--- src/rtl/wb_regfile_if.sv ---
// MEM/WB write-back bus between the pipeline (master) and the register file (slave).
// wbStall flows back to the pipeline to hold IF..MEM/WB for one cycle.
interface wb_regfile_if #(
   parameter int DW = 16,
   parameter int AW = 4
) ();
   logic [DW-1:0] wbMemRD;
   logic [DW-1:0] wbALUout;
   logic [DW-1:0] wbRD1;
   logic [DW-1:0] wbRD15;
   logic [AW-1:0] wbOP1;
   logic [AW-1:0] wbOP2;
   logic [2:0]    wbRegWrite;
   logic          wbF;
   logic          wbStall;

   modport master (
      output wbMemRD, wbALUout, wbRD1, wbRD15, wbOP1, wbOP2, wbRegWrite, wbF,
      input  wbStall
   );

   modport slave (
      input  wbMemRD, wbALUout, wbRD1, wbRD15, wbOP1, wbOP2, wbRegWrite, wbF,
      output wbStall
   );
endinterface

--- src/rtl/wb_regfile.sv ---
// Write-back stage and architectural register file: one write port, two-write commands
// sequenced over two edges with a one-cycle stall, two bypassed async read ports, flag register.
module wb_regfile #(
   parameter int DW     = 16,
   parameter int AW     = 4,
   parameter int NREG   = 2**AW,
   parameter int HI_REG = 15
) (
   input  logic          clk,
   input  logic          reset,
   wb_regfile_if.slave   wb,
   input  logic [AW-1:0] raddrA,
   input  logic [AW-1:0] raddrB,
   output logic [DW-1:0] rdataA,
   output logic [DW-1:0] rdataB,
   output logic          flag
);

   localparam logic [AW-1:0] HI_ADDR = AW'(HI_REG);

   typedef enum logic {IDLE, SECOND} stateT;

   stateT         state, nextState;
   logic [DW-1:0] regs [NREG];
   logic [AW-1:0] pendAddr;
   logic [DW-1:0] pendData;

   logic          firstWrite, twoWrite, flagEn, latchPend;
   logic [DW-1:0] firstData, secData;
   logic [AW-1:0] secAddr;
   logic          wrEn;
   logic [AW-1:0] wrAddr;
   logic [DW-1:0] wrData;

   // Command decode; reserved encodings fall through to "no write".
   always_comb begin
      // NOTE: every signal gets a default before the case so no latch is inferred.
      firstWrite = 1'b0;
      twoWrite   = 1'b0;
      firstData  = wb.wbALUout;
      secAddr    = '0;
      secData    = '0;
      case (wb.wbRegWrite)
         3'b001: firstWrite = 1'b1;
         3'b010: begin
            firstWrite = 1'b1;
            firstData  = wb.wbMemRD;
         end
         3'b011: begin
            firstWrite = 1'b1;
            twoWrite   = 1'b1;
            secAddr    = HI_ADDR;
            secData    = wb.wbRD15;
         end
         3'b100: begin
            firstWrite = 1'b1;
            twoWrite   = 1'b1;
            secAddr    = wb.wbOP2;
            secData    = wb.wbRD1;
         end
         default: ;
      endcase
   end

   // Next state and the single write port; held inputs are ignored while in SECOND.
   always_comb begin
      nextState  = state;
      wrEn       = 1'b0;
      wrAddr     = wb.wbOP1;
      wrData     = firstData;
      flagEn     = 1'b0;
      latchPend  = 1'b0;
      wb.wbStall = 1'b0;
      if (reset) begin
         case (state)
            IDLE: begin
               wrEn      = firstWrite;
               flagEn    = firstWrite;
               latchPend = twoWrite;
               if (twoWrite) begin
                  wb.wbStall = 1'b1;
                  nextState  = SECOND;
               end
            end
            SECOND: begin
               wrEn      = 1'b1;
               wrAddr    = pendAddr;
               wrData    = pendData;
               nextState = IDLE;
            end
            default: nextState = IDLE;
         endcase
      end
   end

   // Reads see the write that commits at the coming edge.
   always_comb begin
      rdataA = (wrEn && (wrAddr == raddrA)) ? wrData : regs[raddrA];
      rdataB = (wrEn && (wrAddr == raddrB)) ? wrData : regs[raddrB];
   end

   always_ff @(posedge clk or negedge reset) begin
      if (!reset) begin
         state    <= IDLE;
         pendAddr <= '0;
         pendData <= '0;
         flag     <= 1'b0;
         // NOTE: the array is reset because reads must return 0 after reset; this rules out a RAM macro.
         for (int i = 0; i < NREG; i++) regs[i] <= '0;
      end else begin
         // NOTE: non-blocking assignments so every register samples pre-edge values.
         state <= nextState;
         if (wrEn)   regs[wrAddr] <= wrData;
         if (flagEn) flag         <= wb.wbF;
         if (latchPend) begin
            pendAddr <= secAddr;
            pendData <= secData;
         end
      end
   end

endmodule

--- src/flat_wrapper.sv ---
// flat-port wrapper written by rule: the top's interface ports become plain ports
module wb_regfile_flat 
#(
   parameter int DW     = 16,
   parameter int AW     = 4,
   parameter int NREG   = 2**AW,
   parameter int HI_REG = 15
)
  (clk, reset, raddrA, raddrB, rdataA, rdataB, flag, wb_wbMemRD, wb_wbALUout, wb_wbRD1, wb_wbRD15, wb_wbOP1, wb_wbOP2, wb_wbRegWrite, wb_wbF, wb_wbStall);
  wb_regfile_if #(.DW(DW), .AW(AW)) wb_i ();
  input  logic clk;
  input  logic reset;
  input  logic [AW-1:0] raddrA;
  input  logic [AW-1:0] raddrB;
  output logic [DW-1:0] rdataA;
  output logic [DW-1:0] rdataB;
  output logic flag;
  input wire logic [$bits(wb_i.wbMemRD)-1:0] wb_wbMemRD;
  input wire logic [$bits(wb_i.wbALUout)-1:0] wb_wbALUout;
  input wire logic [$bits(wb_i.wbRD1)-1:0] wb_wbRD1;
  input wire logic [$bits(wb_i.wbRD15)-1:0] wb_wbRD15;
  input wire logic [$bits(wb_i.wbOP1)-1:0] wb_wbOP1;
  input wire logic [$bits(wb_i.wbOP2)-1:0] wb_wbOP2;
  input wire logic [$bits(wb_i.wbRegWrite)-1:0] wb_wbRegWrite;
  input wire logic [$bits(wb_i.wbF)-1:0] wb_wbF;
  output wire logic [$bits(wb_i.wbStall)-1:0] wb_wbStall;
  assign wb_i.wbMemRD = wb_wbMemRD;
  assign wb_i.wbALUout = wb_wbALUout;
  assign wb_i.wbRD1 = wb_wbRD1;
  assign wb_i.wbRD15 = wb_wbRD15;
  assign wb_i.wbOP1 = wb_wbOP1;
  assign wb_i.wbOP2 = wb_wbOP2;
  assign wb_i.wbRegWrite = wb_wbRegWrite;
  assign wb_i.wbF = wb_wbF;
  assign wb_wbStall = wb_i.wbStall;
  wb_regfile #(.DW(DW), .AW(AW), .NREG(NREG), .HI_REG(HI_REG)) u_core (.clk(clk), .reset(reset), .wb(wb_i), .raddrA(raddrA), .raddrB(raddrB), .rdataA(rdataA), .rdataB(rdataB), .flag(flag));
endmodule
--- config.mk ---
export PLATFORM = asap7
export DESIGN_NAME = wb_regfile_flat
export DESIGN_NICKNAME = d
export VERILOG_FILES = /design/src/rtl/wb_regfile_if.sv /design/src/rtl/wb_regfile.sv /design/src/flat_wrapper.sv
export SDC_FILE = /design/constraint.sdc
export NUM_CORES = 1
export LEC_CHECK = 0
export BUFFER_PORTS_ARGS = -buffer_cell BUFx2_ASAP7_75t_R
export CORE_MARGIN = 1.2
export CORE_UTILIZATION = 56
export CORNER = BC
export DETAILED_ROUTE_END_ITERATION = 8
export PLACE_DENSITY_LB_ADDON = 0.3
export SYNTH_ARGS = -nofsm -noshare
export SYNTH_HDL_FRONTEND = slang
export SYNTH_SLANG_ARGS = --single-unit
--- constraint.sdc ---
# times in ps, capacitances in fF
create_clock -name clk -period 270 [get_ports clk]
set_clock_uncertainty 20 [all_clocks]
set_input_delay 54 -clock clk [delete_from_list [all_inputs] [get_ports clk]]
set_output_delay 54 -clock clk [all_outputs]
set_load 3 [all_outputs]
After elaboration in Yosys (flattened, before gate mapping) --
Index checks and enable logic that the tools add are counted.
Word-level totals: register bits 278, bits of input ports 86, output and inout port bits 34, logic and storage cells 69
Cells by class: magnitude comparators 4, equality and inequality tests 6, multiplexer cells 30, bitwise gates (word level) 4, reduce and logical (&&, ||, !) cells 5
Operators with widths (number):
- $bwmux 256 | 1
- $mux 16 | 10
- $bmux 16 s4 | 2
- $demux 16 s4 | 1
- $pmux 16 s2 | 1
- $ge 5x5->1 const B | 3
- $not 4->5 | 3
- $mux 1 | 10
- $eq 4x4->1 | 2
- $mux 4 | 2
- $pmux 4 s2 | 1
- $eq 3x2->1 const B | 2
- $lt 5x1->1 const B | 1
- $pmux 1 s2 | 2
- $reduce_or 4->1 | 1
- $eq 3x1->1 const B | 1
- $eq 3x3->1 const B | 1
- $logic_and 1x1->1 | 3
- $reduce_or 2->1 | 1
- $not 1->1 | 1

Depth between registers and ports, before layout --
Gate-level depths: netlist of the first run.
depth after elaboration 8, depth in mapped cells 10, mapped depth without buffers 6

Worst setup path after synthesis of the first run --
OpenSTA, ideal clock, no wires.
path type input -> output, start point in reset, end point out rdataB[10], arrival 226.0 ps, required time 196.0 ps, path slack -30.0 ps, cell stages on the path 10, path through BUFx6f -> INVx5 -> BUFx6f -> OR4x1 -> AND4x1 -> AO221x1 -> BUFx6f -> NOR2x2 -> BUFx6f -> OA31x2
Between the ends: longest elaborated chain between the ends 4, elaborated cells on any way between the ends 6
Ends and longest elaborated chain:
- start: declaration | line flat_wrapper.sv:12 | input logic reset;
- $mux 4 | line wb_regfile.sv:74 | if (reset) begin
- $eq 4x4->1 | line wb_regfile.sv:99 | rdataB = (wrEn && (wrAddr == raddrB)) ? wrData : regs[raddrB];
- $logic_and 1x1->1 | line wb_regfile.sv:99
- $mux 16 * | line wb_regfile.sv:99
- end: declaration | line flat_wrapper.sv:16 | output logic [DW-1:0] rdataB;
Mark *: on every way between the ends. The rest lies on a longest branch, timed or not.

Worst setup path after layout of the first run --
start point reg u_core.state, end point out rdataA[10]
Between the ends: longest elaborated chain between the ends 5, elaborated cells on any way between the ends 10
Ends and longest elaborated chain:
- start: declaration | line wb_regfile.sv:23 | stateT state, nextState;
- start signal: assignment | line wb_regfile.sv:112 | state <= nextState;
- $mux 4 / $not 1->1 (equally long branches) | line wb_regfile.sv:75 | case (state)
- $mux 4 / $pmux 1 s2 (equally long branches) | line wb_regfile.sv:74, wb_regfile.sv:75
- $eq 4x4->1 / $mux 1 (equally long branches) | line wb_regfile.sv:98, wb_regfile.sv:74
- $logic_and 1x1->1 | line wb_regfile.sv:98 | rdataA = (wrEn && (wrAddr == raddrA)) ? wrData : regs[raddrA];
- $mux 16 * | line wb_regfile.sv:98
- end: declaration | line flat_wrapper.sv:15 | output logic [DW-1:0] rdataA;
Marks and branches as above.

==> run_results.csv, run 1 <==
group,metric,value,unit
status,outcome,"complete, but fails checks",
status,violations,"negative setup slack",
placement,detailed_place.area,306,µm²
sta,tns,-3263,ps
sta,finalHoldViolCount,0,
finish,antennaDiodeCount,0,
logic_synthesis,synth_area_per_cell,0.131,µm²
detailed_routing,via_count,22840,
sta,min_period_over_period,137,%
clock_tree,cts_tree,"built",
grt,grt_pass1_vias,19429,
clock_tree,clock_sinks,278,
floorplanning,core_area,483,µm²
pwr,leakage,195,nW
sta,fin_ws,-99.5,ps
critical_path,critPathTopFamily,"buffers and inverters",
critical_path,cp.required,196,ps
sta,min_period,370,ps
critical_path,cp-start-kind,"flop",
placement,place_congestion,0.634,
critical_path,crit_type,"reg -> out",
detailed_routing,drc,0,
clock_tree,clk_pin_slew,12,ps
pwr,vdd_ir_drop_max,13.8,mV
grt,busiest_layer,"M2",
job,drv_cap,0,
logic_synthesis,yosys_register_bits,278,
logic_synthesis,syn_area,275,µm²
critical_path,path_max_fanout,9,
floorplanning,dieArea,603,µm²
detailed_routing,drt_wl_total,7.71,mm
finish,fill_cells,2421,
logic_synthesis,synthArstFlopShare,100,%
clock_tree,cts-buffers-inserted,17,
finish,drive_gt1_share,42.2,%
finish,fin_area,323,µm²
detailed_routing,wl_m2,2.35,mm
sta,worst_pin_slew,201,ps
placement,place.port_buffers,119,
logic_synthesis,ys_seq_area_share,38.4,%
clock_tree,worst_skew_pair.late_latency,67,ps
critical_path,critical-path-max-stage-delay,42,ps
pwr,power_density,22000,nW/µm²
floorplanning,fp-row-count,81,
logic_synthesis,postSynthCellCount,2093,
pwr,total_power,7.10,mW
critical_path,crit_path_cell_trace,"BUFx6f > BUFx4f > OA21x2 > OA21x2 > OR4x2 > BUFx6f > OR3x1 > OA21x2 > BUFx6f",
detailed_routing,dr.pass1.iters,6,
detailed_routing,wl_m4,1.35,mm
floorplanning,die_y,24.6,µm
clock_tree,h-tree-depth,1,
grt,globalRouteOverflowTotal,0,
clock_tree,clockRootBuffer,"BUFx8",
floorplanning,initial_core_util,56.9,%
grt,m2_usage,33.8,%
detailed_routing,vias_per_cell,8.36,
detailed_routing,routedWlPerCell,2.82,µm
grt,track_usage,14.4,%
worst_hold_path,hp-class,"in -> async",
floorplanning,die_w,24.6,µm
logic_synthesis,synth_flop_cell,"DFFASRHQNx1",
critical_path,worst_ep_arrival_time,296,ps
clock_tree,clock_path_buffers,3,
critical_path,crit_buf_inv,4,
finish,area_delta_synth_final,17.5,%
grt,grt_first_pass_wirelength,11.1,mm
placement,hpwl,5.42,mm
floorplanning,pin_count,120,
logic_synthesis,synth_warnings,1,
sta,finalMaxSlewViolations,0,
grt,grt_start_max_net_pins,111,
sta,setup_viol,79,
sta,maxSlewHeadroom,37.3,%
sta,max_freq,2710,MHz
logic_synthesis,yosysUniqueCellTypes,29,
critical_path,cpMaxStageDelayCell,"DFFASRHQNx1",
detailed_routing,drt_iter0_drc,757,
placement,pre_cts_ws,-48.9,ps
grt,m4_usage,4.41,%
finish,final_net_count,2649,
critical_path,worstSetupEndpointType,"output port",
detailed_routing,wl_m3,3.75,mm
detailed_routing,postRouteAntennaNets,0,
sta,rsz0062_at_grt,"yes",
grt,globalRoutem3Util,29.4,%
==> worst paths after layout <==
path | from | end | slack [ps] | cells past startpoint
worst max-delay path | u_core.state | rdataA[10] | -100 | 9
worst min-delay path | reset | u_core.pendData[15] | 3 | 3
worst max register to register | u_core.state | u_core.regs[157] | -11 | 9
worst min register to register | u_core.regs[147] | u_core.regs[147] | 28 | 2
max in group asynchronous | reset | u_core.regs[24] | 50 | 6
min in group clk | wb_wbF | u_core.flag | 4 | 4
==> sequential cells by signal, indices dropped and copies added (netlist names) <==
name and flops:
u_core.state 1, u_core.pendData 16, u_core.regs 256, u_core.pendAddr 4, u_core.flag 1
==> per-layer routing <==
metal,vias up,part of all wire (%)
M7,-,0
M6,0,0
M5,0,3.4
M4,232,18
M3,2297,49
M2,12413,30
M1,7898,-
==> tightest hold or removal path, cell delays in order <==
cell and delay (ps):
BUFx6f 11, BUFx3 16, BUFx3 26
==> kinds of logic after synthesis <==
group,count (synthesis),synth area share [%]
flip-flops,278,38.4
other,1,0.0159
XOR/XNOR,1,0.0637
AO/OA/AOI/OAI,653,26.7
buffers and inverters,378,9.40
AND/OR/NAND/NOR,782,25.5
==> layout by cell type (no fill, tap or decap), types with 9 or more instances in the layout <==
cell           n
OR4x1         39
NAND2x2       35
OR4x2         16
AND3x1        68
BUFx6f       135
INVx1        161
BUFx2        125
DFFASRHQNx1  278
AO21x1        32
OA21x2       300
NAND2x1      482
OR3x1        104
AO221x1       16
BUFx3        118
OA33x2        16
AND4x1        17
TIEHIx1      278
AO21x2         9
OA31x2        17
OA211x2      256
BUFx16f       15
==> cells in the mapped netlist, types with 2 or more instances <==
library cell / number / area [µm²]
OR3x1: 106 / 9.27
OR4x2: 16 / 1.87
OA31x2: 17 / 3.72
OR4x1: 39 / 3.98
AND3x1: 69 / 6.04
AO21x1: 41 / 3.59
DFFASRHQNx1: 278 / 105
OA33x2: 16 / 2.33
OR2x2: 3 / 0.262
AND2x2: 7 / 0.612
OAI21x1: 5 / 0.583
INVx1: 162 / 7.09
OA21x2: 300 / 30.6
NOR2x2: 2 / 0.292
BUFx6f: 32 / 4.67
NAND2x1: 517 / 45.2
AND4x1: 17 / 1.74
NOR2x1: 3 / 0.262
AO221x1: 18 / 2.62
OA211x2: 256 / 29.9
BUFx2: 152 / 11.1
BUFx3: 23 / 2.01
BUFx4f: 7 / 0.816
NAND3x1: 2 / 0.321
==> stage by stage <==
stage / utilization (%) / instances / hold slack (ps)
after floorplan: - / 2370 / 17.1
after global placement: 63.3 / 2643 / 27.9
after detailed placement: 63.3 / 2643 / 27.8
after CTS: 65.7 / 2715 / 0.764
after global routing: 66.8 / 2732 / 2.61
final: 66.8 / 2732 / 3.08
==> timing repair <==
item | in CTS | in global routing
pin swaps | 8 | 12
gates cloned | 0 | 7
endpoints found under the setup margin | 209 | 145
resized for setup | 62 | 85
hold buffers | 39 | 1
setup buffers | 7 | 8
hold endpoints to repair | 26 | 2
==> where the power goes <==
part | total [mW] | switching, mW | internal [mW]
Combinational | 2.87 | 1.17 | 1.70
Clock | 1.20 | 0.577 | 0.627
Sequential | 3.03 | 0.625 | 2.41
==> layout make-up <==
class	count	area (µm²)	share of cell area (%)
multi-input cells	1436	146	45.2
flip-flops and latches	278	105	32.6
repair buffers	388	41.0	12.7
tie cells	278	12.2	3.77
inverters	164	7.29	2.26
clock buffers	21	5.89	1.82
well taps	162	4.72	1.46
clock inverters	5	0.437	0.135
No activity file was read; power rests on OpenSTA's default activity.
==> run 2, diff against run 1 <==
--- a/config.mk
+++ b/config.mk
@@ -6,8 +6,10 @@
 export NUM_CORES = 1
 export LEC_CHECK = 0
 export BUFFER_PORTS_ARGS = -buffer_cell BUFx2_ASAP7_75t_R
+export CELL_PAD_IN_SITES_DETAIL_PLACEMENT = 1
+export CELL_PAD_IN_SITES_GLOBAL_PLACEMENT = 1
 export CORE_MARGIN = 1.2
-export CORE_UTILIZATION = 56
+export CORE_UTILIZATION = 45
 export CORNER = BC
 export DETAILED_ROUTE_END_ITERATION = 8
 export PLACE_DENSITY_LB_ADDON = 0.3
==> run 2 against run 1 <==
Effect of this change: the run still ends with negative setup slack unresolved; cell area up 5.4%; cell count grew 4.1%; critical path depth down 1; largest cell class unchanged; combinational power grew 6%; hold slack improved by 0.83 ps; die area rose by 22%; via count up 3.4%; routed wire length grew 20%; core utilization is 10 points lower; global-route usage fell by 0.64 points; total power increased by 3.9%; non-clock buffer count up 92.
==> run_results.csv, run 2 (synthesis results as in run 1) <==
group,metric,value,unit
detailed_routing,highest_layer,"M5",
critical_path,crit_type,"reg -> out",
sta,finalHoldViolCount,0,
detailed_routing,drt_iter0_drc,646,
detailed_routing,vias_per_cell,8.30,
detailed_routing,wl_m2,2.99,mm
floorplanning,pin_count,120,
detailed_routing,wl_m4,1.25,mm
clock_tree,clock_sinks,278,
finish,antennaDiodeCount,0,
clock_tree,cts_tree,"built",
placement,pre_cts_ws,-50.8,ps
finish,fin_area,340,µm²
job,drv_cap,0,
finish,mostFrequentLayoutCell,"NAND2x1",
clock_tree,clk_pin_slew,15,ps
floorplanning,fp-row-count,90,
sta,fin_ws,-113,ps
floorplanning,die_y,27.1,µm
critical_path,worst_ep_arrival_time,309,ps
detailed_routing,drc,0,
placement,place.port_buffers,119,
detailed_routing,wl_m3,4.69,mm
placement,detailed_place.area,309,µm²
sta,worst_pin_slew,210,ps
detailed_routing,drt_wl_total,9.23,mm
clock_tree,h-tree-depth,1,
finish,area_delta_synth_final,23.8,%
pwr,power_density,21700,nW/µm²
worst_hold_path,hp-class,"in -> reg",
floorplanning,dieArea,735,µm²
finish,final_cell_mix,"NAND2x1 (369), OA21x2 (300), DFFASRHQNx1 (278), TIEHIx1 (278), OA211x2 (256)",
grt,track_usage,13.8,%
sta,setup_viol,250,
pwr,total_power,7.38,mW
finish,regMostFlops,"u_core.regs",
clock_tree,cts-buffers-inserted,17,
grt,grt_pass1_vias,21015,
finish,post-route-util,56.9,%
grt,grt_first_pass_wirelength,12.6,mm
floorplanning,die_w,27.1,µm
detailed_routing,postRouteAntennaNets,0,
sta,maxSlewHeadroom,34.2,%
floorplanning,initial_core_util,45.9,%
finish,final_net_count,2741,
placement,hpwl,6.03,mm
critical_path,worstSetupEndpointType,"output port",
sta,max_freq,2610,MHz
finish,fill_cells,4137,
detailed_routing,via_count,23616,
detailed_routing,dr.pass1.iters,4,
clock_tree,clock_path_buffers,3,
clock_tree,clockRootBuffer,"BUFx8",
pwr,leakage,221,nW
sta,tns,-5046,ps
grt,grt_start_max_net_pins,107,
sta,rsz0062_at_grt,"yes",
sta,min_period,383,ps
sta,min_period_over_period,142,%
placement,place_congestion,0.618,
clock_tree,worst_skew_pair.late_latency,68,ps
finish,largest_reg_flops,256,
detailed_routing,routedWlPerCell,3.25,µm
sta,finalMaxSlewViolations,0,
grt,globalRouteOverflowTotal,0,
finish,drive_gt1_share,48.1,%
status,outcome,"complete, but fails checks",
critical_path,cp.required,196,ps
status,violations,"negative setup slack",
finish,largestRegisters,"u_core.regs (256), u_core.pendData (16), u_core.pendAddr (4)",
floorplanning,core_area,598,µm²
pwr,vdd_ir_drop_max,7.47,mV
critical_path,path_max_fanout,16,
critical_path,cp-start-kind,"flop",
==> run 2: changes by cell type in the layout (fill, tap and decap cells not counted), sizes merged <==
cell  before  now
INV      169  171
BUF      409  501
==> run 2: final timing paths <==
kind                                      end        startpoint  cells past startpoint  slack (ps)
setup / recovery                   rdataB[10]      u_core.state                      8        -113
hold / removal             u_core.pendData[3]       wb_wbRD1[3]                      4           4
setup reg to reg              u_core.regs[60]      u_core.state                      9         -19
hold reg to reg              u_core.regs[221]  u_core.regs[221]                      2          28
max in group asynchronous    u_core.regs[233]             reset                      4          57
min in group asynchronous      u_core.regs[9]             reset                      5          10
==> run 2: stage by stage <==
| step | hold slack [ps] | cells |
|---|---|---|
| after floorplan | 17.1 | 2370 |
| after global routing | -0.153 | 2844 |
| after CTS | 0.0336 | 2806 |
| after detailed placement | 27.8 | 2692 |
| after global placement | 27.9 | 2692 |
| final | 3.92 | 2844 |
==> run 2: power breakdown <==
group	internal, mW	leakage, nW	switching, mW
registers	2.41	34.7	0.727
clock network	0.605	6.09	0.596
logic	1.82	180	1.22
total	4.84	221	2.54
==> run 2: cell type report <==
class | instances | area (µm²) | area share, %
clock buffers | 21 | 5.67 | 1.67
well taps | 180 | 5.25 | 1.54
inverters | 164 | 7.26 | 2.13
multi-input cells | 1436 | 153 | 44.8
clock inverters | 7 | 0.642 | 0.189
tie cells | 278 | 12.2 | 3.57
repair buffers | 480 | 51.3 | 15.1
flip-flops and latches | 278 | 105 | 31.0
==> run 2: layer usage <==
layer | global-route usage, % | vias to the layer above
M7 | 0 | -
M6 | 0 | 0
M5 | 2.74 | 0
M4 | 3.39 | 189
M3 | 29.3 | 1908
M2 | 31.6 | 13435
M1 | - | 8084
==> run 2: worst max-delay path, cell delays in order (launching register included) <==
cell and delay (ps):
DFFASRHQNx1 55, BUFx3 22, OR3x2 30, AO21x1 18, AO221x2 28, BUFx6f 18
OR3x1 26, OA31x2 21, BUFx6f 13
==> run 2: repair_timing <==
item | CTS | global route
pin swaps | 18 | 20
hold buffers | 55 | 0
endpoints found under the setup margin | 289 | 256
endpoints found under the hold margin | 49 | 0
setup buffers | 19 | 20
gates resized for setup | 128 | 177
cloned | 12 | 20
